This run uses the ASAP7 PDK with modified .lib files. The gates' delay, capacitance and power values were changed, so the results differ from those of the original ASAP7. The other PDK files (.lef, .gds, wire RC) are unchanged.

==> src/rtl/fetch_pkg.sv <==
// Shared types and constants for the instruction fetch stage.
package fetch_pkg;
  localparam int ADDR_W_DEF  = 16;
  localparam int INSTR_W_DEF = 32;
  localparam int LAT_CNT_W   = 4;
  localparam logic [31:0] HALT_WORD = 32'hFFFF_FFFF;

  typedef enum logic [1:0] {IDLE, WAIT, VALID} state_e;
endpackage

==> src/rtl/fetch_pc_reg.sv <==
// Fetch address register: load, wrapping increment, async reset to RESET_PC.
module fetch_pc_reg #(
  parameter int               ADDR_W   = 16,
  parameter logic [ADDR_W-1:0] RESET_PC = '0
) (
  input  logic              clk,
  input  logic              rst_n,
  input  logic              load,
  input  logic [ADDR_W-1:0] load_value,
  input  logic              inc,
  output logic [ADDR_W-1:0] fetch_addr
);
  logic [ADDR_W-1:0] addr_q, addr_d;

  always_comb begin
    addr_d = addr_q;
    if (load)     addr_d = load_value;
    else if (inc) addr_d = addr_q + 1'b1;
  end

  always_ff @(posedge clk or negedge rst_n)
    if (!rst_n) addr_q <= RESET_PC;
    else        addr_q <= addr_d;

  assign fetch_addr = addr_q;
endmodule

==> src/rtl/instruction_fetch_unit.sv <==
// Fetch stage: owns fetch PC, waits MEM_LATENCY cycles, latches IR, valid/ack to decode.
// Optional halt detection on HALT_WORD when FETCH_HALT_DETECT_EN is defined.
module instruction_fetch_unit
  import fetch_pkg::*;
#(
  parameter int                ADDR_W      = ADDR_W_DEF,
  parameter int                INSTR_W     = INSTR_W_DEF,
  parameter int                MEM_LATENCY = 1,
  parameter logic [ADDR_W-1:0] RESET_PC    = '0
) (
  input  logic               clk,
  input  logic               rst_n,
  input  logic               fetch_req,
  input  logic               pc_load,
  input  logic [ADDR_W-1:0]  pc_load_value,
  output logic [ADDR_W-1:0]  inst_address,
  input  logic [INSTR_W-1:0] read_data,
  output logic [INSTR_W-1:0] instr,
  output logic               instr_valid,
  input  logic               instr_ack,
  output logic [ADDR_W-1:0]  pc,
  output logic [ADDR_W-1:0]  pc_plus1,
  output logic               busy
`ifdef FETCH_HALT_DETECT_EN
  ,
  output logic               halted
`endif
);
  localparam logic [LAT_CNT_W-1:0] LAT = LAT_CNT_W'(MEM_LATENCY);

  state_e               state_q, state_d;
  logic [LAT_CNT_W-1:0] cnt_q, cnt_d;
  logic [INSTR_W-1:0]   instr_q, instr_d;
  logic [ADDR_W-1:0]    pc_q, pc_d;
  logic                 valid_q, valid_d;
  logic                 fa_load, fa_inc;
  logic                 cap, halt_cap, halt_blk;

  fetch_pc_reg #(.ADDR_W(ADDR_W), .RESET_PC(RESET_PC)) u_pc_reg (
    .clk        (clk),
    .rst_n      (rst_n),
    .load       (fa_load),
    .load_value (pc_load_value),
    .inc        (fa_inc),
    .fetch_addr (inst_address)
  );

  // Capture edge: last wait cycle, not aborted by a redirect.
  assign cap = (state_q == WAIT) && !pc_load && (cnt_q == LAT_CNT_W'(1));

`ifdef FETCH_HALT_DETECT_EN
  logic halted_q, halted_d;
  assign halt_cap = (read_data == INSTR_W'(HALT_WORD));
  assign halt_blk = halted_q;
  assign halted_d = !pc_load && (halted_q || (cap && halt_cap));
  always_ff @(posedge clk or negedge rst_n)
    if (!rst_n) halted_q <= 1'b0;
    else        halted_q <= halted_d;
  assign halted = halted_q;
`else
  assign halt_cap = 1'b0;
  assign halt_blk = 1'b0;
`endif

  always_ff @(posedge clk or negedge rst_n)
    if (!rst_n) begin
      state_q <= IDLE;
      cnt_q   <= '0;
      instr_q <= '0;
      pc_q    <= RESET_PC;
      valid_q <= 1'b0;
    end else begin
      state_q <= state_d;
      cnt_q   <= cnt_d;
      instr_q <= instr_d;
      pc_q    <= pc_d;
      valid_q <= valid_d;
    end

  always_comb begin
    state_d = state_q;
    cnt_d   = cnt_q;
    instr_d = instr_q;
    pc_d    = pc_q;
    valid_d = valid_q;
    fa_load = 1'b0;
    fa_inc  = 1'b0;
    case (state_q)
      IDLE: begin
        if (pc_load) fa_load = 1'b1;
        else if (fetch_req && !halt_blk) begin
          state_d = WAIT;
          cnt_d   = LAT;
        end
      end
      WAIT: begin
        if (pc_load) begin
          fa_load = 1'b1;
          cnt_d   = '0;
          state_d = IDLE;
        end else if (cap) begin
          instr_d = read_data;
          pc_d    = inst_address;
          valid_d = 1'b1;
          fa_inc  = !halt_cap;
          cnt_d   = '0;
          state_d = VALID;
        end else cnt_d = cnt_q - 1'b1;
      end
      VALID: begin
        fa_load = pc_load;
        if (instr_ack) begin
          valid_d = 1'b0;
          state_d = IDLE;
          if (!pc_load && fetch_req && !halt_blk) begin
            state_d = WAIT;
            cnt_d   = LAT;
          end
        end
      end
      default: state_d = IDLE;
    endcase
  end

  always_comb begin
    busy        = (state_q == WAIT);
    instr       = instr_q;
    instr_valid = valid_q;
    pc          = pc_q;
    pc_plus1    = pc_q + 1'b1;
  end
endmodule

==> config.mk <==
export PLATFORM = asap7
export DESIGN_NAME = instruction_fetch_unit
export DESIGN_NICKNAME = d
export VERILOG_FILES = /design/src/rtl/fetch_pkg.sv /design/src/rtl/fetch_pc_reg.sv /design/src/rtl/instruction_fetch_unit.sv
export SDC_FILE = /design/constraint.sdc
export NUM_CORES = 1
export LEC_CHECK = 0
export BC_NLDM_LIB_FILES = /design/modified/asap7sc7p5t_AO_RVT_FF_nldm_211120.lib /design/modified/asap7sc7p5t_INVBUF_RVT_FF_nldm_220122.lib /design/modified/asap7sc7p5t_OA_RVT_FF_nldm_211120.lib /design/modified/asap7sc7p5t_SIMPLE_RVT_FF_nldm_211120.lib /design/modified/asap7sc7p5t_SEQ_RVT_FF_nldm_220123.lib
export BUFFER_PORTS_ARGS = -buffer_cell BUFx2_ASAP7_75t_R
export CAP_MARGIN = 20
export CORE_MARGIN = 2.5
export CORE_UTILIZATION = 55
export CORNER = BC
export DETAILED_ROUTE_END_ITERATION = 10
export GPL_ROUTABILITY_DRIVEN = 0
export GPL_TIMING_DRIVEN = 0
export PLACE_DENSITY = 0.83
export SYNTH_ARGS = -nofsm -noshare
export SYNTH_HDL_FRONTEND = slang
export SYNTH_HIERARCHICAL = 1
export SYNTH_MINIMUM_KEEP_SIZE = 0
export SYNTH_SLANG_ARGS = --single-unit
==> constraint.sdc <==
# times in ps, capacitances in fF
create_clock -name clk -period 690 [get_ports clk]
set_clock_uncertainty 10 [all_clocks]
set_input_delay 207 -clock clk [delete_from_list [all_inputs] [get_ports clk]]
set_output_delay 207 -clock clk [all_outputs]
set_load 2 [all_outputs]
==> asap7_excerpts/config.mk <==
# Excerpt of asap7/config.mk
# The design's config.mk overrides what is set with ?=.
export DONT_USE_CELLS          = *x1p*_ASAP7* *xp*_ASAP7*
export DONT_USE_CELLS          += SDF* ICG*
export IO_PLACER_H             ?= M4
export IO_PLACER_V             ?= M5
export PLACE_DENSITY ?= 0.60
export MIN_ROUTING_LAYER       ?= M2
export MIN_CLK_ROUTING_LAYER   ?= M4
export MAX_ROUTING_LAYER       ?= M7
==> asap7_excerpts/tech.lef <==
# Excerpt of asap7/lef/asap7_tech_1x_201209.lef
LAYER M1
  TYPE ROUTING ;
  DIRECTION VERTICAL ;
  PITCH 0.036 ;
  WIDTH 0.018 ;
END M1
LAYER M2
  TYPE ROUTING ;
  DIRECTION HORIZONTAL ;
  WIDTH 0.018 ;
  PITCH 0.045 0.036 ;
END M2
LAYER M3
  TYPE ROUTING ;
  DIRECTION VERTICAL ;
  PITCH 0.036 ;
  WIDTH 0.018 ;
END M3
LAYER M4
  TYPE ROUTING ;
  DIRECTION HORIZONTAL ;
  PITCH 0.048 ;
  WIDTH 0.024 ;
END M4
LAYER M5
  TYPE ROUTING ;
  DIRECTION VERTICAL ;
  PITCH 0.048 ;
  WIDTH 0.024 ;
END M5
LAYER M6
  TYPE ROUTING ;
  DIRECTION HORIZONTAL ;
  PITCH 0.064 ;
  WIDTH 0.032 ;
END M6
LAYER M7
  TYPE ROUTING ;
  DIRECTION VERTICAL ;
  PITCH 0.064 ;
  WIDTH 0.032 ;
  TYPE ROUTING ;
  DIRECTION VERTICAL ;
END M7
# Excerpt of asap7/lef/asap7sc7p5t_28_R_1x_220121a.lef
SITE asap7sc7p5t
  CLASS CORE ;
  SIZE 0.054 BY 0.270 ;
END asap7sc7p5t
==> asap7_excerpts/setRC.tcl <==
# Excerpt of asap7/setRC.tcl
# kohm/um and fF/um, for estimates until the routed wires are extracted.
set_layer_rc -layer M2 -resistance 4.62311E-02 -capacitance 1.84542E-01
set_layer_rc -layer M3 -resistance 3.63251E-02 -capacitance 1.53955E-01
set_layer_rc -layer M4 -resistance 2.03083E-02 -capacitance 1.89434E-01
set_layer_rc -layer M5 -resistance 1.93005E-02 -capacitance 1.71593E-01
set_layer_rc -layer M6 -resistance 1.18619E-02 -capacitance 1.76146E-01
set_layer_rc -layer M7 -resistance 1.25311E-02 -capacitance 1.47030E-01
set_wire_rc -signal -resistance 3.23151E-02 -capacitance 1.73323E-01
set_wire_rc -clock -resistance 5.13971E-02 -capacitance 1.44549E-01
==> asap7_excerpts/modified/cells.lib <==
/* modified .lib: these are not the original PDK's values */
/* An excerpt, not the whole library; the values are the modified ones that the flow read. Cells:
   for some kinds of gate, the type with the most total area after synthesis of run 1. It also
   covers part of the worst setup path after synthesis of run 1. Some of that path's arcs have their
   delay table, with only the index points near the path's slews and loads. Where several tables fit
   an arc's edges, the slowest sets its delay; tables that set no delay on this path are left out.
   Further tables are examples, with their first few index points only. All files have the units and
   conditions of the first. Other cells, attributes and tables are omitted. */
/* /design/modified/asap7sc7p5t_AO_RVT_FF_nldm_211120.lib (modified) */
library (asap7sc7p5t_AO_RVT_FF_nldm_211120) {
  delay_model : table_lookup;
  capacitive_load_unit (1,ff);
  leakage_power_unit : "1pW";
  time_unit : "1ps";
  voltage_unit : "1V";
  nom_voltage : 0.77;
  lu_table_template (delay_template_7x7_x1) {
    variable_1 : input_net_transition;
    variable_2 : total_output_net_capacitance;
  }
  power_lut_template (power_template_7x7_x1) {
    variable_1 : input_transition_time;
    variable_2 : total_output_net_capacitance;
  }
  cell (AO21x1_ASAP7_75t_R) {
    area : 0.08748;
    leakage_power () {
      value : 111.541;
    }
    pin (Y) {
      direction : output;
      function : "(A1 * A2) + (B)";
      timing () {
        related_pin : "A1";
        timing_sense : positive_unate;
        timing_type : combinational;
        cell_rise (delay_template_7x7_x1) {
          index_1 ("5, 10, 20");
          index_2 ("0.72, 1.44");
          values ( \
            "12.6747, 15.0129", \
            "13.5772, 15.9192", \
            "15.0714, 17.4562" \
          );
        }
      }
      internal_power () {
        related_pin : "B";
        when : "(!A1 * !A2)";
        rise_power (power_template_7x7_x1) {
          index_1 ("5, 10, 20");
          index_2 ("0.72, 1.44");
          values ( \
            "0.0685097, 0.0717327", \
            "0.0652201, 0.0678722", \
            "0.063294, 0.0656981" \
          );
        }
      }
    }
    pin (A1) {
      direction : input;
      capacitance : 0.905212;
    }
    pin (A2) {
      direction : input;
      capacitance : 0.925893;
    }
    pin (B) {
      direction : input;
      capacitance : 0.926316;
    }
  }
}
/* /design/modified/asap7sc7p5t_INVBUF_RVT_FF_nldm_220122.lib (modified) */
library (asap7sc7p5t_INVBUF_RVT_FF_nldm_211120) {
  lu_table_template (delay_template_7x7_x1) {
    variable_1 : input_net_transition;
    variable_2 : total_output_net_capacitance;
  }
  cell (BUFx6f_ASAP7_75t_R) {
    area : 0.1458;
    leakage_power () {
      value : 514.032;
    }
    pin (Y) {
      direction : output;
      function : "A";
      timing () {
        related_pin : "A";
        timing_sense : positive_unate;
        timing_type : combinational;
        cell_rise (delay_template_7x7_x1) {
          index_1 ("10, 20, 40");
          index_2 ("2.88, 5.76, 11.52, 23.04");
          values ( \
            "16.4542, 18.6344, 22.3909, 29.3479", \
            "19.7246, 21.9301, 25.7029, 32.702", \
            "24.205, 26.4723, 30.3396, 37.3363" \
          );
        }
      }
    }
    pin (A) {
      direction : input;
      capacitance : 1.53313;
    }
  }
  cell (INVx1_ASAP7_75t_R) {
    area : 0.04374;
    leakage_power () {
      value : 57.0784;
    }
    pin (Y) {
      direction : output;
      function : "!A";
      timing () {
        related_pin : "A";
        timing_sense : negative_unate;
        timing_type : combinational;
        cell_rise (delay_template_7x7_x1) {
          index_1 ("5, 10, 20, 40, 80");
          index_2 ("1.44, 2.88, 5.76");
          values ( \
            "7.46082, 11.4855, 19.4237", \
            "9.21103, 13.2176, 21.1972", \
            "12.1323, 16.878, 24.8618", \
            "16.1555, 22.5127, 32.139", \
            "21.8297, 30.3041, 43.2635" \
          );
        }
      }
    }
    pin (A) {
      direction : input;
      capacitance : 1.00506;
    }
  }
}
/* /design/modified/asap7sc7p5t_OA_RVT_FF_nldm_211120.lib (modified) */
library (asap7sc7p5t_OA_RVT_FF_nldm_211120) {
  lu_table_template (delay_template_7x7_x1) {
    variable_1 : input_net_transition;
    variable_2 : total_output_net_capacitance;
  }
  cell (OA211x2_ASAP7_75t_R) {
    area : 0.11664;
    pin (Y) {
      direction : output;
      function : "(A1 * B * C) + (A2 * B * C)";
      timing () {
        related_pin : "C";
        timing_sense : positive_unate;
        timing_type : combinational;
        when : "(A1 * A2 * B)";
        cell_fall (delay_template_7x7_x1) {
          index_1 ("5, 10, 20");
          index_2 ("1.44, 2.88");
          values ( \
            "30.1295, 33.3534", \
            "31.8244, 35.063", \
            "35.4659, 38.71" \
          );
        }
      }
    }
    pin (A1) {
      direction : input;
      capacitance : 0.676458;
    }
    pin (A2) {
      direction : input;
      capacitance : 0.713024;
    }
    pin (B) {
      direction : input;
      capacitance : 0.546271;
    }
    pin (C) {
      direction : input;
      capacitance : 0.559076;
    }
  }
  cell (OAI21x1_ASAP7_75t_R) {
    area : 0.11664;
    leakage_power () {
      value : 130.952;
    }
    pin (Y) {
      direction : output;
      function : "(!A1 * !A2) + (!B)";
    }
    pin (A1) {
      direction : input;
      capacitance : 1.54901;
    }
    pin (A2) {
      direction : input;
      capacitance : 1.34865;
    }
    pin (B) {
      direction : input;
      capacitance : 1.72361;
    }
  }
}
/* /design/modified/asap7sc7p5t_SIMPLE_RVT_FF_nldm_211120.lib (modified) */
library (asap7sc7p5t_SIMPLE_RVT_FF_nldm_250407) {
  lu_table_template (delay_template_7x7) {
    variable_1 : input_net_transition;
    variable_2 : total_output_net_capacitance;
  }
  power_lut_template (power_template_7x7) {
    variable_1 : input_transition_time;
    variable_2 : total_output_net_capacitance;
  }
  cell (AND3x1_ASAP7_75t_R) {
    area : 0.08748;
    cell_leakage_power : 90.2752;
    leakage_power () {
      value : 90.2752;
    }
    pin (Y) {
      direction : output;
      function : "(A * B * C)";
      timing () {
        related_pin : "C";
        timing_sense : positive_unate;
        timing_type : combinational;
        cell_rise (delay_template_7x7) {
          index_1 ("10, 20, 40");
          index_2 ("1.44, 2.88");
          values ( \
            "17.1396, 20.8815", \
            "18.1537, 21.9057", \
            "19.6657, 23.4814" \
          );
        }
      }
      internal_power () {
        related_pin : "C";
        rise_power (power_template_7x7) {
          index_1 ("5, 10");
          index_2 ("0.72, 1.44, 2.88");
          values ( \
            "0.20279, 0.208297, 0.214943", \
            "0.19681, 0.202258, 0.208924" \
          );
        }
      }
    }
    pin (A) {
      direction : input;
      capacitance : 0.836252;
    }
    pin (B) {
      direction : input;
      capacitance : 0.783932;
    }
    pin (C) {
      direction : input;
      capacitance : 0.826134;
    }
  }
  cell (NAND2x1_ASAP7_75t_R) {
    area : 0.08748;
    cell_leakage_power : 144.585;
    leakage_power () {
      value : 144.585;
    }
    pin (Y) {
      direction : output;
      function : "(!A) + (!B)";
    }
    pin (A) {
      direction : input;
      capacitance : 1.25162;
    }
    pin (B) {
      direction : input;
      capacitance : 1.25344;
    }
  }
  cell (NAND2x2_ASAP7_75t_R) {
    area : 0.1458;
    pin (Y) {
      direction : output;
      function : "(!A) + (!B)";
      timing () {
        related_pin : "A";
        timing_sense : negative_unate;
        timing_type : combinational;
        cell_fall (delay_template_7x7) {
          index_1 ("5, 10, 20");
          index_2 ("5.76, 11.52");
          values ( \
            "11.3247, 17.8818", \
            "12.4994, 19.0884", \
            "14.471, 21.3129" \
          );
        }
      }
    }
    pin (A) {
      direction : input;
      capacitance : 2.43494;
    }
    pin (B) {
      direction : input;
      capacitance : 2.57724;
    }
  }
  cell (NOR2x1_ASAP7_75t_R) {
    area : 0.08748;
    cell_leakage_power : 61.9284;
    leakage_power () {
      value : 61.9284;
    }
    pin (Y) {
      direction : output;
      function : "(!A * !B)";
      timing () {
        related_pin : "A";
        timing_sense : negative_unate;
        timing_type : combinational;
        cell_rise (delay_template_7x7) {
          index_1 ("5, 10, 20");
          index_2 ("0.72, 1.44");
          values ( \
            "7.34494, 9.38989", \
            "8.66425, 10.7745", \
            "10.3639, 12.8799" \
          );
        }
      }
    }
    pin (A) {
      direction : input;
      capacitance : 1.20928;
    }
    pin (B) {
      direction : input;
      capacitance : 1.22565;
    }
  }
  cell (OR4x1_ASAP7_75t_R) {
    area : 0.10206;
    cell_leakage_power : 99.7035;
    leakage_power () {
      value : 99.7035;
    }
    pin (Y) {
      direction : output;
      function : "(A) + (B) + (C) + (D)";
      timing () {
        related_pin : "D";
        timing_sense : positive_unate;
        timing_type : combinational;
        cell_fall (delay_template_7x7) {
          index_1 ("20, 40");
          index_2 ("0.72, 1.44, 2.88");
          values ( \
            "25.8341, 28.5158, 32.8884", \
            "28.0443, 30.7829, 35.2186" \
          );
        }
      }
    }
    pin (A) {
      direction : input;
      capacitance : 0.788316;
    }
    pin (B) {
      direction : input;
      capacitance : 0.736374;
    }
    pin (C) {
      direction : input;
      capacitance : 0.734801;
    }
    pin (D) {
      direction : input;
      capacitance : 0.756532;
    }
  }
  cell (TIEHIx1_ASAP7_75t_R) {
    area : 0.04374;
    cell_leakage_power : 1.56537;
    leakage_power () {
      value : 1.56537;
    }
    pin (H) {
      direction : output;
      function : "1";
    }
  }
  cell (XNOR2x2_ASAP7_75t_R) {
    area : 0.16038;
    cell_leakage_power : 287.119;
    leakage_power () {
      value : 287.119;
    }
    pin (Y) {
      direction : output;
      function : "(A * B) + (!A * !B)";
      timing () {
        related_pin : "A";
        timing_sense : non_unate;
        timing_type : combinational;
        cell_rise (delay_template_7x7) {
          index_1 ("5, 10");
          index_2 ("1.44, 2.88");
          values ( \
            "15.7588, 17.4821", \
            "16.6369, 18.3643" \
          );
        }
      }
    }
    pin (A) {
      direction : input;
      capacitance : 1.41773;
    }
    pin (B) {
      direction : input;
      capacitance : 1.32879;
    }
  }
}
/* /design/modified/asap7sc7p5t_SEQ_RVT_FF_nldm_220123.lib (modified) */
library (asap7sc7p5t_SEQ_RVT_FF_nldm_220123) {
  lu_table_template (delay_template_7x7) {
    variable_1 : input_net_transition;
    variable_2 : total_output_net_capacitance;
  }
  power_lut_template (passive_power_template_7x1) {
    variable_1 : input_transition_time;
  }
  cell (DFFASRHQNx1_ASAP7_75t_R) {
    area : 0.37908;
    leakage_power () {
      value : 362.275;
    }
    pin (QN) {
      direction : output;
      function : "IQN";
      timing () {
        related_pin : "CLK";
        timing_sense : non_unate;
        timing_type : rising_edge;
        cell_rise (delay_template_7x7) {
          index_1 ("5, 10, 20");
          index_2 ("0.72, 1.44, 2.88");
          values ( \
            "46.9188, 51.4043, 58.8079", \
            "48.8429, 53.3413, 60.7484", \
            "52.2818, 56.7807, 64.1872" \
          );
        }
      }
    }
    pin (CLK) {
      direction : input;
      capacitance : 0.613845;
      internal_power () {
        when : "(!D * !RESETN * !SETN * !QN)";
        rise_power (passive_power_template_7x1) {
          index_1 ("5, 10");
          values ( \
            "0.224115, 0.220872" \
          );
        }
      }
    }
    pin (D) {
      direction : input;
      capacitance : 0.760583;
    }
    pin (RESETN) {
      direction : input;
      capacitance : 0.979549;
    }
    pin (SETN) {
      direction : input;
      capacitance : 1.42064;
    }
    ff (IQN,IQNN) {
      clear : "!SETN";
      clocked_on : "CLK";
      next_state : "!D";
      preset : "!RESETN";
    }
  }
}
(results with the modified .lib)
Word level (Yosys, flattened, before mapping)
Index checks and enable logic that the tools add are counted.

operators by class
  reduce and logical (&&, ||, !) cells = 13
  bitwise operators = 1
  add/subtract/negate cells = 3
  equal/unequal tests = 10
  mux-type cells = 25

operator list
  operator               count
  $add 16x1->16 const B  2
  $mux 16                2
  $mux 4                 6
  $pmux 4 s3             1
  $mux 2                 5
  $ne 2x2->1 const B     5
  $mux 1                 8
  $reduce_and 4->1       2
  $pmux 2 s3             1
  $reduce_and 5->1       1
  $eq 4x1->1 const B     1
  $pmux 1 s2             2
  $reduce_bool 2->1      2
  $sub 4x1->4 const B    1
  $logic_and 1x1->1      3
  $ne 3x2->1 const B     1
  $reduce_and 3->1       1
  $reduce_bool 3->1      1
  $eq 2x1->1 const B     1
  $eq 2x2->1 const B     1
  $logic_not 2->1        1
  $ne 2x1->1 const B     1
  $reduce_or 2->1        1
  $logic_not 1->1        1
  $not 1->1              1

storage, ports and cells
  word-level logic and storage cells = 58
  bits in registers = 71
  bits of input ports = 53

Logic depth before layout (Yosys ltp)
Gate-level depths: netlist of run 1.

  depth after elaboration = 8
  gate-level depth with buffers = 12

Cells and area by module
Netlist of run 1, hierarchy kept.

by module, submodules not included
  module                  times used  cells an instance  seq. area each (µm²)  area each (µm²)
  instruction_fetch_unit  1           286                20.849                40.372
  fetch_pc_reg            1           112                6.065                 15.294

Worst setup path before layout of run 1
Ideal clock, no wire load.

  path type = input-to-reg
  start point = input pc_load
  end point = register u_pc_reg.addr_q[10], in the netlist u_pc_reg/fetch_addr[10]
  stages on the path = 12
  slack = 226.3 ps
  data arrival time = 445.8 ps
  required time = 672.0 ps
  path through = INVx1 > AND3x1 > BUFx6f > NAND2x2 > BUFx4f > INVx1 > BUFx6f > INVx5 > BUFx12f > OR4x1 > OR4x1 > OA211x2

on the way
  cells in the longest elaborated chain, start to end = 7
  elaborated cells between the ends (all ways) = 10

ends and longest elaborated chain
  element                                 line                           RTL
  start: declaration                      instruction_fetch_unit.sv:14   input logic pc_load,
  $logic_not 1->1                         instruction_fetch_unit.sv:49   assign cap = (state_q == WAIT) && !pc_load && (cnt_q == LAT_CNT_W'(1));
  $logic_and 1x1->1 (2 in series)         instruction_fetch_unit.sv:49
  $mux 1                                  instruction_fetch_unit.sv:101  end else if (cap) begin
  $mux 1 (*)                              instruction_fetch_unit.sv:97   if (pc_load) begin
  $mux 1 (*)                              instruction_fetch_unit.sv:88   case (state_q)
  via fa_inc                              instruction_fetch_unit.sv:36   logic fa_load, fa_inc;
  $reduce_bool 2->1 (no source line) (*)  -
  end signal: assignment                  fetch_pc_reg.sv:23             else addr_q <= addr_d;
  end: declaration                        fetch_pc_reg.sv:13             logic [ADDR_W-1:0] addr_q, addr_d;

Mark *: on every way through the listed nets, which the timed path passes. The rest lies on a longest branch.
A chain may end at the register's enable or synchronous reset.

Final worst setup path of run 1
  start point = register pc_q[0], in the netlist pc[0]
  end point = output pc_plus1[15]

on the way
  cells in the longest elaborated chain, start to end = 1

ends and longest elaborated chain
  element                   line                           RTL
  start: declaration        instruction_fetch_unit.sv:34   logic [ADDR_W-1:0] pc_q, pc_d;
  start signal: assignment  instruction_fetch_unit.sv:76   pc_q <= pc_d;
  $add 16x1->16             instruction_fetch_unit.sv:130  pc_plus1 = pc_q + 1'b1;
  end: declaration          instruction_fetch_unit.sv:22   output logic [ADDR_W-1:0] pc_plus1,

No other way between the ends.

Use of the excerpt's cells after synthesis of run 1
cells by type
  cell type         count  area of all instances (µm²)
  DFFASRHQNx1       71     26.915
  AO21x1            63     5.511
  AND3x1            57     4.986
  INVx1             73     3.193
  XNOR2x2           15     2.406
  OAI21x1           10     1.166
  BUFx6f            7      1.021
  OR4x1             9      0.919
  OA211x2           5      0.583
  NAND2x1           3      0.262
  NOR2x1            3      0.262
  NAND2x2           1      0.146
  TIEHIx1           2      0.087
  other types (23)  79     8.209
  all cells         398    55.666

Cell delays on the worst setup path before layout of run 1
Ideal clock, no wire load.

start of the path
  path type = input-to-reg
  arrival at the input port = 207.0 ps

arc by arc
  cell type  arc     transitions   input slew (ps)  load capacitance (fF)  cell delay (ps)  output arrival (ps)
  INVx1      A to Y  fall to rise  0.0              2.53                   8.8              215.8
  AND3x1     C to Y  rise to rise  16.8             1.53                   18.1             233.8
  BUFx6f     A to Y  rise to rise  12.4             7.99                   20.9             254.7
  NAND2x2    A to Y  rise to fall  14.8             7.37                   15.3             270.0
  BUFx4f     A to Y  fall to fall  25.0             10.00                  30.6             300.6
  INVx1      A to Y  fall to rise  20.8             1.53                   12.6             313.2
  BUFx6f     A to Y  rise to rise  15.3             9.94                   23.1             336.3
  INVx5      A to Y  rise to fall  17.4             3.66                   7.2              343.5
  BUFx12f    A to Y  fall to fall  8.4              7.24                   17.8             361.3
  OR4x1      A to Y  fall to fall  9.3              3.31                   29.2             390.5
  OR4x1      D to Y  fall to fall  21.1             0.55                   25.3             415.8
  OA211x2    C to Y  fall to fall  9.0              0.76                   29.9             445.8

end of the path
  data arrival time = 445.8 ps
  required time = 672.0 ps
  slack = 226.3 ps

(results with the modified .lib)
==> load_flow_metrics.sql, run 1 <==
INSERT INTO impl_metrics (metric_group, metric, value, unit) VALUES
('status', 'status', 'finished clean', ''),
('worst_setup_path', 'timing.critical_path.slowest_stage_cell', 'DFFASRHQNx1_ASAP7_75t_R', ''),
('cts', 'cts_tree', 'built', ''),
('route', 'avgRoutedWirePerCell', '2.09', 'um'),
('pwr', 'netSwitchingPower', '0.381', 'mW'),
('sta', 'setup_total_negative_slack', '0', 'ps'),
('route', 'detail_route.wirelength.m2', '475', 'um'),
('worst_setup_path', 'class_of_the_most_critical_setup_path', 'reg2out', ''),
('sta', 'fin_worst_hold_slack', '44.1', 'ps'),
('worst_setup_path', 'worst-endpoint-arrival', '308', 'ps'),
('pwr', 'power_share_of_the_sequential_group', '28.0', '%'),
('synth', 'mappedNetlistArea', '55.7', 'sq um'),
('synth', 'yosysUniqueCellTypes', '36', ''),
('synth', 'synth_comb_area_leader', 'simple AND/OR/NAND/NOR gates', ''),
('route', 'ant_nets', '0', ''),
('synth', 'synth_xor_xnor_area_share', '5.55', '%'),
('pwr', 'power_dens_cells', '9940', 'nW/um^2'),
('pwr', 'power.combinational.fraction', '54.4', '%'),
('pwr', 'power.leakage', '65.0', 'nW'),
('worst_setup_path', 'critPathMostFrequentCell', 'OR4x2_ASAP7_75t_R', ''),
('worst_setup_path', 'timing.critical_path.fanout_max', '9', ''),
('final_layout', 'layout.cells.most_common_list', 'BUFx2_ASAP7_75t_R, INVx1_ASAP7_75t_R, DFFASRHQNx1_ASAP7_75t_R, TIEHIx1_ASAP7_75t_R, AO21x1_ASAP7_75t_R', ''),
('sta', 'post-route-period-util', '76.1', '%'),
('final_layout', 'antenna-diode-count', '0', ''),
('cts', 'cts_max_path_buffers', '2', ''),
('placement', 'worst_setup_slack_post_dpl', '183', 'ps'),
('final_layout', 'postLayoutCoreUtil', '75.4', '%'),
('grt', 'grt_start_max_net_pins', '27', ''),
('die', 'placementRows', '36', ''),
('sta', 'worst_pin_slew', '135', 'ps'),
('route', 'drtIter0Drc', '130', ''),
('die', 'die-height', '15.1', 'um'),
('worst_setup_path', 'crit_path_max_incr_delay', '79', 'ps'),
('final_layout', 'syn_to_final_growth', '31.5', '%'),
('pwr', 'peakVddDrop', '3.77', 'mV'),
('placement', 'dp_hpwl', '1210', 'um'),
('cts', 'clock_sink_count', '71', ''),
('route', 'vias', '4466', ''),
('cts', 'post_cts_resized', '0', ''),
('route', 'dr_wl_m4', '198', 'um'),
('grt', 'grt_pass1_wl', '2230', 'um'),
('final_layout', 'num-nets-final', '667', ''),
('cts', 'insertion_delay', '67', 'ps'),
('sta', 'slew_headroom', '57.9', '%'),
('sta', 'setup_violations_final', '0', ''),
('grt', 'number_of_global_route_vias_before_repair', '4276', ''),
('sta', 'final_critical_path_setup_slack', '165', 'ps'),
('worst_setup_path', 'worst_setup_path_start_kind', 'flip-flop', ''),
('final_layout', 'final_common_cell', 'BUFx2_ASAP7_75t_R', ''),
('cts', 'clockRootBuffer', 'BUFx2_ASAP7_75t_R', ''),
('route', 'postRouteWirelength', '1450', 'um'),
('sta', 'post-route-min-period', '525', 'ps'),
('cts', 'cts_inserted_buffers', '9', ''),
('synth', 'synth_compound_area_share', '15.3', '%'),
('synth', 'synth_adder_area_share', '0', '%'),
('sta', 'hold_viol_final', '0', ''),
('final_layout', 'final_layout_size_suffix_gt1_share', '37.6', '%'),
('die', 'die-width', '15.1', 'um'),
('sta', 'finalMaxSlewViolations', '0', ''),
('synth', 'ys_seq_elements', '71', ''),
('cts', 'postCtsSetupBuffers', '0', ''),
('synth', 'simple_gate_fraction_of_synth_area', '20.2', '%'),
('die', 'placeableCoreArea', '97.1', 'sq um'),
('placement', 'buffer_ports.inserted', '134', ''),
('grt', 'grt_overflow', '0', ''),
('pwr', 'p_int', '0.346', 'mW'),
('route', 'wl_m3', '662', 'um'),
('job', 'max-cap-violations', '0', ''),
('synth', 'post_synth_inst_count', '398', ''),
('route', 'drt-pass1-iter-count', '4', ''),
('hold_path', 'timing.hold.worst.class', 'reg2reg', '');
cells by family after synthesis:
logic type                after synthesis
other                                   2
buffers and inverters                  97
DFF                                    71
AOI/OAI and AO/OA                      89
and+or+nand+nor                       120
xor gates and xnor gates               19
metal layers:
layer  GRT usage, %  part of all wire [%]  vias up
M1                -                     -     1669
M2             15.6                    33     2382
M3             14.6                    46      332
M4             3.47                    14       83
M5             4.13                   7.5        0
M6                0                     0        0
M7                0                     0        -
synth_stat cells:
cell type	number	area, sq um
XNOR2x1_ASAP7_75t_R	3	0.525
XNOR2x2_ASAP7_75t_R	15	2.41
OAI22x1_ASAP7_75t_R	1	0.146
BUFx2_ASAP7_75t_R	6	0.437
OA211x2_ASAP7_75t_R	5	0.583
OR4x1_ASAP7_75t_R	9	0.919
NAND2x1_ASAP7_75t_R	3	0.262
OR2x2_ASAP7_75t_R	3	0.262
AND4x2_ASAP7_75t_R	2	0.233
BUFx4f_ASAP7_75t_R	1	0.117
BUFx6f_ASAP7_75t_R	7	1.02
NAND3x1_ASAP7_75t_R	1	0.160
AOI21x1_ASAP7_75t_R	4	0.467
INVx5_ASAP7_75t_R	1	0.102
OAI21x1_ASAP7_75t_R	10	1.17
NAND2x2_ASAP7_75t_R	1	0.146
DFFASRHQNx1_ASAP7_75t_R	71	26.9
OR3x4_ASAP7_75t_R	2	0.262
BUFx12f_ASAP7_75t_R	1	0.262
AO32x1_ASAP7_75t_R	1	0.117
NOR2x1_ASAP7_75t_R	3	0.262
OR4x2_ASAP7_75t_R	4	0.467
OR3x2_ASAP7_75t_R	2	0.204
OR5x1_ASAP7_75t_R	5	0.583
OR3x1_ASAP7_75t_R	10	0.875
OR2x4_ASAP7_75t_R	1	0.117
AO22x1_ASAP7_75t_R	1	0.131
AO21x1_ASAP7_75t_R	63	5.51
AND2x2_ASAP7_75t_R	17	1.49
TIEHIx1_ASAP7_75t_R	2	0.0875
BUFx3_ASAP7_75t_R	7	0.612
XOR2x2_ASAP7_75t_R	1	0.160
INVx1_ASAP7_75t_R	73	3.19
INVx3_ASAP7_75t_R	1	0.0729
OA21x2_ASAP7_75t_R	4	0.408
AND3x1_ASAP7_75t_R	57	4.99
cell type report:
class	count	area (sq um)
clock buffer	12	1.65
tie	71	3.11
clock inverter	4	0.335
tap	72	2.10
inverter	75	3.37
fill	519	23.9
sequential	71	26.9
timing repair buffer	136	10.4
buffer	22	2.45
multi-input combinational	228	22.8
path summary, 6_finish.rpt:
check,start,end,slack [ps],cells after the start
worst max-delay path,pc[0]$_DFFE_PN0P_,pc_plus1[15],165,6
worst min register to register,instr_valid$_DFFE_PN0P_,instr_valid$_DFFE_PN0P_,44,1
worst min-delay path,instr_valid$_DFFE_PN0P_,instr_valid$_DFFE_PN0P_,44,1
worst max register to register,state_q[0]$_DFFE_PN0P_,u_pc_reg/fetch_addr[10]$_DFFE_PN0P_,309,12
max in group asynchronous,rst_n,pc[15]$_DFFE_PN0P_,414,3
min in group asynchronous,rst_n,instr[16]$_DFFE_PN0P_,139,1
power by group through the flow:
stage,logic [mW],clock network [mW],registers (mW)
finish,0.396,0.128,0.203
global route,0.418,0.133,0.207
CTS,0.401,0.128,0.203
detailed placement,0.400,0,0.206
global placement,0.393,0,0.205
floorplan,0.277,0,0.202
registers in the layout, indices dropped and copies added (netlist names):
name and flops:
cnt_q 4, instr 32, instr_valid 1, pc 16
state_q 2, u_pc_reg/fetch_addr 16
through the flow:
stage | cells | cell area, sq um | power, mW
floorplan | 467 | 58.7 | 0.480
global placement | 673 | 70.6 | 0.598
detailed placement | 675 | 71.2 | 0.606
CTS | 691 | 73.2 | 0.733
global route | 691 | 73.2 | 0.759
finish | 691 | 73.2 | 0.727
Note: power is estimated with default switching activity, not from simulation.
==> run 2: changes to the inputs <==
--- a/config.mk
+++ b/config.mk
@@ -9,12 +9,12 @@
 export BUFFER_PORTS_ARGS = -buffer_cell BUFx2_ASAP7_75t_R
 export CAP_MARGIN = 20
 export CORE_MARGIN = 2.5
-export CORE_UTILIZATION = 55
+export CORE_UTILIZATION = 48
 export CORNER = BC
 export DETAILED_ROUTE_END_ITERATION = 10
 export GPL_ROUTABILITY_DRIVEN = 0
 export GPL_TIMING_DRIVEN = 0
-export PLACE_DENSITY = 0.83
+export PLACE_DENSITY = 0.77
 export SYNTH_ARGS = -nofsm -noshare
 export SYNTH_HDL_FRONTEND = slang
 export SYNTH_HIERARCHICAL = 1
==> constraint.sdc (replaced) <==
# times in ps, capacitances in fF
create_clock -name clk -period 480 [get_ports clk]
set_clock_uncertainty 10 [all_clocks]
set_input_delay 144 -clock clk [delete_from_list [all_inputs] [get_ports clk]]
set_output_delay 144 -clock clk [all_outputs]
set_load 2 [all_outputs]
(results with the modified .lib)
==> run 2 against run 1 <==
Effect of this change: non-clock buffer count is the same; global-route usage shrank 0.71 points; clock power grew 34%; first-iteration DRC count shrank 25%; final area is the same; core utilization shrank 10 points; via count shrank 0.78%; largest power group unchanged.
==> load_flow_metrics.sql, run 2 (same netlist as run 1, synthesis figures left out) <==
INSERT INTO impl_metrics (metric_group, metric, value, unit) VALUES
('final_layout', 'antenna-diode-count', '0', ''),
('worst_setup_path', 'worst_setup_path_start_kind', 'flip-flop', ''),
('cts', 'cts.hold.buffers_added', '0', ''),
('route', 'drcViolationCount', '0', ''),
('worst_setup_path', 'crit_path_capture_type', 'output pin', ''),
('route', 'drtIter0Drc', '98', ''),
('grt', 'grt_overflow', '0', ''),
('cts', 'cts_max_path_buffers', '2', ''),
('grt', 'grt_pass1_wl', '2190', 'um'),
('worst_setup_path', 'worstReg2RegStart', 'state_q[0]$_DFFE_PN0P_', ''),
('worst_setup_path', 'class_of_the_most_critical_setup_path', 'reg2out', ''),
('sta', 'finalMaxSlewViolations', '0', ''),
('sta', 'post-route-min-period', '456', 'ps'),
('grt', 'grt_start_max_net_pins', '29', ''),
('final_layout', 'largest_reg_flops', '32', ''),
('final_layout', 'final_common_cell', 'BUFx2_ASAP7_75t_R', ''),
('cts', 'htreeDepth', '3', ''),
('placement', 'dp_hpwl', '1190', 'um'),
('final_layout', 'num-nets-final', '667', ''),
('job', 'max-cap-violations', '0', ''),
('die', 'design.die.area', '249', 'sq um'),
('cts', 'post_cts_resized', '0', ''),
('worst_setup_path', 'worst-endpoint-arrival', '302', 'ps'),
('placement', 'buffer_ports.inserted', '134', ''),
('die', 'die-width', '15.8', 'um'),
('sta', 'hold_viol_final', '0', ''),
('worst_setup_path', 'cp_data_required_time', '326', 'ps'),
('worst_setup_path', 'r2r_slack', '105', 'ps'),
('worst_setup_path', 'timing.critical_path.fanout_max', '9', ''),
('worst_setup_path', 'crit_family', 'simple AND/OR/NAND/NOR gates', ''),
('cts', 'cts_tree', 'built', ''),
('worst_setup_path', 'reg2reg_to', 'u_pc_reg/fetch_addr[10]$_DFFE_PN0P_', ''),
('pwr', 'power.leakage', '64.6', 'nW'),
('route', 'drt-pass1-iter-count', '3', ''),
('die', 'placeableCoreArea', '113', 'sq um'),
('hold_path', 'worstHoldStart', 'instr_valid$_DFFE_PN0P_', ''),
('die', 'die-height', '15.8', 'um'),
('cts', 'cts_inserted_buffers', '9', ''),
('worst_setup_path', 'critPathMostFrequentCell', 'OR4x2_ASAP7_75t_R', ''),
('sta', 'slew_headroom', '62.9', '%'),
('hold_path', 'min_path_cells', '1', ''),
('die', 'placementRows', '39', ''),
('worst_setup_path', 'ff2ff_path_depth', '12', ''),
('grt', 'number_of_global_route_vias_before_repair', '4177', ''),
('grt', 'globalRouteTotalUtil', '6.96', '%'),
('final_layout', 'postLayoutCoreUtil', '65.0', '%'),
('pwr', 'power_dens_cells', '14100', 'nW/um^2'),
('route', 'via_per_inst', '6.36', ''),
('worst_setup_path', 'timing.critical_path.slowest_stage_cell', 'DFFASRHQNx1_ASAP7_75t_R', ''),
('sta', 'setup_violations_final', '0', ''),
('route', 'vias', '4431', ''),
('sta', 'fin_worst_hold_slack', '43.8', 'ps'),
('final_layout', 'layout.cells.most_common_list', 'BUFx2_ASAP7_75t_R, INVx1_ASAP7_75t_R, DFFASRHQNx1_ASAP7_75t_R, TIEHIx1_ASAP7_75t_R, AO21x1_ASAP7_75t_R', ''),
('hold_path', 'hold-path-endpoint', 'instr_valid$_DFFE_PN0P_', ''),
('cts', 'insertion_delay', '64', 'ps'),
('status', 'status', 'finished clean', ''),
('sta', 'grt_setup_unrepaired', 'false', ''),
('placement', 'dp.cells', '681', ''),
('cts', 'clock_sink_count', '71', ''),
('die', 'initial_core_util', '49.4', '%'),
('route', 'postRouteWirelength', '1460', 'um'),
('final_layout', 'layout.cells.non_filler', '697', ''),
('cts', 'postCtsSetupBuffers', '0', ''),
('cts', 'cts.clk_slew.worst_paths', '26', 'ps'),
('sta', 'post-route-period-util', '94.9', '%'),
('final_layout', 'syn_to_final_growth', '31.5', '%'),
('sta', 'setup_total_negative_slack', '0', 'ps'),
('pwr', 'peakVddDrop', '6.43', 'mV'),
('worst_setup_path', 'crit_path_max_incr_delay', '75', 'ps'),
('worst_setup_path', 'path_cells', 'OR4x2 -> OR4x1 -> BUFx6f -> OR4x2 -> XNOR2x1 -> BUFx2', ''),
('route', 'avgRoutedWirePerCell', '2.09', 'um'),
('route', 'ant_nets', '0', ''),
('die', 'ios', '135', ''),
('sta', 'worst_pin_slew', '119', 'ps'),
('worst_setup_path', 'worst-path-buf-inv', '2', ''),
('worst_setup_path', 'number_of_stages_on_the_worst_setup_path', '6', ''),
('hold_path', 'timing.hold.worst.class', 'reg2reg', ''),
('sta', 'max_freq', '2.19', 'GHz'),
('final_layout', 'final_layout_size_suffix_gt1_share', '37.6', '%'),
('pwr', 'design_power_total', '1.03', 'mW'),
('cts', 'clockRootBuffer', 'BUFx4_ASAP7_75t_R', '');
run 2: cell types whose count changed in the layout (fill, tap and decap cells not counted):
cell	before	now
BUFx2_ASAP7_75t_R	149	140
BUFx24_ASAP7_75t_R	2	1
BUFx4_ASAP7_75t_R	0	9
INVx2_ASAP7_75t_R	0	2
INVx3_ASAP7_75t_R	3	4
INVx4_ASAP7_75t_R	1	0
INVx5_ASAP7_75t_R	2	1
run 2: per-layer routing:
metal / vias to the layer above / global-route usage [%] / wire (um)
M3: 315 / 13.5 / 676
M7: - / 0 / 0
M1: 1669 / - / -
M4: 91 / 3.36 / 183
M6: 0 / 0 / 0
M5: 2 / 3.57 / 116
M2: 2354 / 13.7 / 481
run 2: layout make-up:
type,instances,area (sq um)
Multi-Input combinational cell,228,22.8
Buffer,22,2.45
Tie cell,71,3.11
Sequential cell,71,26.9
Timing Repair Buffer,136,10.4
Fill cell,633,39.4
Clock inverter,5,0.335
Clock buffer,11,1.47
Inverter,75,3.37
Tap cell,78,2.27
run 2: report_power, final:
part	total, mW	internal [mW]	switching, mW
combinational	0.572	0.200	0.371
sequential	0.292	0.217	0.0754
clock	0.171	0.0708	0.100
total	1.03	0.488	0.547
run 2: worst max-delay path by stage:
stage	slack [ps]	from	end
floorplan	79	pc_load	u_pc_reg/fetch_addr[10]$_DFFE_PN0P_
global placement	37	pc_load	u_pc_reg/fetch_addr[10]$_DFFE_PN0P_
detailed placement	36	pc_load	u_pc_reg/fetch_addr[10]$_DFFE_PN0P_
CTS	23	pc[0]$_DFFE_PN0P_	pc_plus1[15]
global route	14	pc[0]$_DFFE_PN0P_	pc_plus1[15]
finish	24	pc[0]$_DFFE_PN0P_	pc_plus1[15]
run 2: stage by stage:
| stage | setup WS [ps] | cell area [sq um] |
|---|---|---|
| floorplan | 79.3 | 58.7 |
| global placement | 36.9 | 70.7 |
| detailed placement | 36.4 | 71.4 |
| CTS | 23.1 | 73.2 |
| global route | 14.0 | 73.2 |
| finish | 24.3 | 73.2 |
==> run 3: changes to the inputs <==
--- a/config.mk
+++ b/config.mk
@@ -9,12 +9,12 @@
 export BUFFER_PORTS_ARGS = -buffer_cell BUFx2_ASAP7_75t_R
 export CAP_MARGIN = 20
 export CORE_MARGIN = 2.5
-export CORE_UTILIZATION = 48
+export CORE_UTILIZATION = 32
 export CORNER = BC
 export DETAILED_ROUTE_END_ITERATION = 10
 export GPL_ROUTABILITY_DRIVEN = 0
 export GPL_TIMING_DRIVEN = 0
-export PLACE_DENSITY = 0.77
+export PLACE_DENSITY = 0.55
 export SYNTH_ARGS = -nofsm -noshare
 export SYNTH_HDL_FRONTEND = slang
 export SYNTH_HIERARCHICAL = 1
(results with the modified .lib)
==> run 3 against run 2 <==
Effect of this change: first-iteration DRC count is 14% lower; die area increased by 33%; combinational power decreased by 1%.
==> load_flow_metrics.sql, run 3 (same netlist as run 1, synthesis figures left out) <==
INSERT INTO impl_metrics (metric_group, metric, value, unit) VALUES
('pwr', 'clockPowerShare', '13.9', '%'),
('final_layout', 'layout.cells.non_filler', '712', ''),
('route', 'ant_nets', '0', ''),
('route', 'postRouteWirelength', '1520', 'um'),
('sta', 'max_freq', '2.20', 'GHz'),
('pwr', 'power_share_of_the_sequential_group', '29.4', '%'),
('pwr', 'netSwitchingPower', '0.527', 'mW'),
('cts', 'insertion_delay', '63', 'ps'),
('grt', 'grt_overflow', '0', ''),
('worst_setup_path', 'reg2reg_to', 'u_pc_reg/fetch_addr[10]$_DFFE_PN0P_', ''),
('worst_setup_path', 'worst-path-buf-inv', '2', ''),
('route', 'avgRoutedWirePerCell', '2.13', 'um'),
('pwr', 'design_power_total', '0.996', 'mW'),
('final_layout', 'final_layout_size_suffix_gt1_share', '37.3', '%'),
('final_layout', 'largest_reg_flops', '32', ''),
('worst_setup_path', 'crit_path_capture_type', 'output pin', ''),
('worst_setup_path', 'class_of_the_most_critical_setup_path', 'reg2out', ''),
('die', 'die-height', '18.2', 'um'),
('grt', 'number_of_global_route_vias_before_repair', '4144', ''),
('route', 'vias', '4344', ''),
('worst_setup_path', 'r2r_slack', '100', 'ps'),
('pwr', 'power_dens_cells', '13700', 'nW/um^2'),
('die', 'design.die.area', '331', 'sq um'),
('die', 'placeableCoreArea', '170', 'sq um'),
('pwr', 'power.leakage', '63.2', 'nW'),
('route', 'via_per_inst', '6.10', ''),
('cts', 'clock_sink_count', '71', ''),
('pwr', 'power.switching_fraction', '52.9', '%'),
('sta', 'hold_viol_final', '0', ''),
('cts', 'cts.hold.buffers_added', '0', ''),
('cts', 'htreeDepth', '3', ''),
('die', 'placementRows', '48', ''),
('die', 'initial_core_util', '32.7', '%'),
('placement', 'buffer_ports.inserted', '134', ''),
('worst_setup_path', 'critPathMostFrequentCell', 'OR4x2_ASAP7_75t_R', ''),
('final_layout', 'total_area_of_sequential_cells', '26.9', 'sq um'),
('pwr', 'peakVddDrop', '2.27', 'mV'),
('sta', 'grt_setup_unrepaired', 'false', ''),
('sta', 'setup_total_negative_slack', '0', 'ps'),
('grt', 'globalRouteTotalUtil', '5.51', '%'),
('hold_path', 'timing.hold.worst.class', 'reg2reg', ''),
('die', 'die-width', '18.2', 'um'),
('worst_setup_path', 'ff2ff_path_depth', '12', ''),
('cts', 'post_cts_resized', '0', ''),
('hold_path', 'min_path_cells', '1', ''),
('job', 'max-cap-violations', '0', ''),
('final_layout', 'multi_input_comb_area', '22.8', 'sq um'),
('worst_setup_path', 'cp_data_required_time', '326', 'ps'),
('route', 'drt-pass1-iter-count', '3', ''),
('worst_setup_path', 'critical_path.startpoint', 'pc[0]$_DFFE_PN0P_', ''),
('cts', 'cts.clk_slew.worst_paths', '23', 'ps'),
('worst_setup_path', 'crit_path_max_incr_delay', '75', 'ps'),
('die', 'ios', '135', ''),
('placement', 'dp_hpwl', '1240', 'um'),
('final_layout', 'antenna-diode-count', '0', ''),
('sta', 'finalMaxSlewViolations', '0', ''),
('cts', 'cts_inserted_buffers', '9', ''),
('cts', 'cts_tree', 'built', ''),
('sta', 'setup_violations_final', '0', ''),
('route', 'drcViolationCount', '0', ''),
('worst_setup_path', 'crit_family', 'simple AND/OR/NAND/NOR gates', ''),
('sta', 'post-route-min-period', '455', 'ps'),
('sta', 'post-route-period-util', '94.7', '%'),
('sta', 'worst_pin_slew', '132', 'ps'),
('final_layout', 'syn_to_final_growth', '31.0', '%'),
('final_layout', 'layout.cells.most_common_list', 'BUFx2_ASAP7_75t_R, INVx1_ASAP7_75t_R, DFFASRHQNx1_ASAP7_75t_R, TIEHIx1_ASAP7_75t_R, AO21x1_ASAP7_75t_R', ''),
('hold_path', 'hold-path-endpoint', 'instr_valid$_DFFE_PN0P_', ''),
('grt', 'grt_pass1_wl', '2270', 'um'),
('final_layout', 'num-nets-final', '666', ''),
('cts', 'clockRootBuffer', 'BUFx4_ASAP7_75t_R', ''),
('worst_setup_path', 'worst_setup_path_start_kind', 'flip-flop', ''),
('route', 'drtIter0Drc', '84', ''),
('grt', 'grt_start_max_net_pins', '39', ''),
('cts', 'postCtsSetupBuffers', '0', ''),
('worst_setup_path', 'worstReg2RegStart', 'state_q[0]$_DFFE_PN0P_', ''),
('hold_path', 'worstHoldStart', 'instr_valid$_DFFE_PN0P_', ''),
('worst_setup_path', 'path_cells', 'OR4x2 -> OR4x1 -> BUFx6f -> OR4x2 -> XNOR2x1 -> BUFx2', ''),
('final_layout', 'num-fill-cells', '931', ''),
('worst_setup_path', 'worst-endpoint-arrival', '301', 'ps'),
('pwr', 'power.combinational.fraction', '56.8', '%'),
('worst_setup_path', 'timing.critical_path.slowest_stage_cell', 'DFFASRHQNx1_ASAP7_75t_R', ''),
('placement', 'dp.cells', '698', ''),
('status', 'status', 'finished clean', ''),
('cts', 'cts_max_path_buffers', '2', ''),
('worst_setup_path', 'timing.critical_path.fanout_max', '9', ''),
('pwr', 'p_int', '0.469', 'mW'),
('final_layout', 'final_common_cell', 'BUFx2_ASAP7_75t_R', ''),
('sta', 'slew_headroom', '58.8', '%');
==> run 3: cell count changes in the layout (fill, tap and decap cells not counted), sizes merged <==
cell and change:
BUF +1, INV -4
==> run 3: stage by stage <==
step,util (%),instance area (sq um),worst slack (ps),hold WS [ps]
after floorplan,-,58.7,79.3,41.5
after global placement,41.9,71.3,32.9,43.7
after detailed placement,42.1,71.6,32.1,43.6
after CTS,42.9,72.9,21.8,44.2
after global routing,42.9,72.9,15.0,46.3
final,42.9,72.9,25.4,44.8
==> run 3: final cells by class <==
| class | instances | share of cell area [%] |
|---|---|---|
| Sequential cell | 71 | 36.9 |
| Clock buffer | 13 | 1.78 |
| Multi-Input combinational cell | 228 | 31.3 |
| Tap cell | 96 | 3.84 |
| Tie cell | 71 | 4.26 |
| Timing Repair Buffer | 135 | 13.9 |
| Inverter | 75 | 4.62 |
| Clock inverter | 1 | 0.0800 |
| Buffer | 22 | 3.36 |
==> run 3: power by group through the flow <==
stage,Clock [mW],Combinational [mW],Sequential (mW)
2_1_floorplan,0,0.399,0.291
3_5_place_dp,0,0.575,0.297
6_report,0.138,0.565,0.292
5_1_grt,0.148,0.601,0.298
3_3_place_gp,0,0.570,0.297
4_1_cts,0.142,0.577,0.293
==> run 3: per-layer routing <==
metal	vias to the layer above	track usage, %	share of wire (%)	wire, um
M1	1666	-	-	-
M2	2315	10.5	34	513
M3	250	10.7	46	693
M4	111	2.21	9.7	148
M5	2	3.71	11	162
M6	0	0	0	0
M7	-	0	0	0
==> run 3: worst reg2reg max path, delay by kind of cell, from the launching register on <==
family | cells | stage delay, ps
AO/OA/AOI/OAI | 1 | 30
buffers and inverters | 7 | 149
flip-flops | 1 | 86
AND/OR/NAND/NOR | 4 | 100
==> run 3: worst max-delay path by stage <==
stage | slack, ps | endpoint | cells past startpoint
detailed placement | 32 | u_pc_reg/fetch_addr[10]$_DFFE_PN0P_ | 13
global placement | 33 | u_pc_reg/fetch_addr[10]$_DFFE_PN0P_ | 13
floorplan | 79 | u_pc_reg/fetch_addr[10]$_DFFE_PN0P_ | 12
global route | 15 | pc_plus1[12] | 6
finish | 25 | pc_plus1[12] | 6
CTS | 22 | pc_plus1[12] | 6
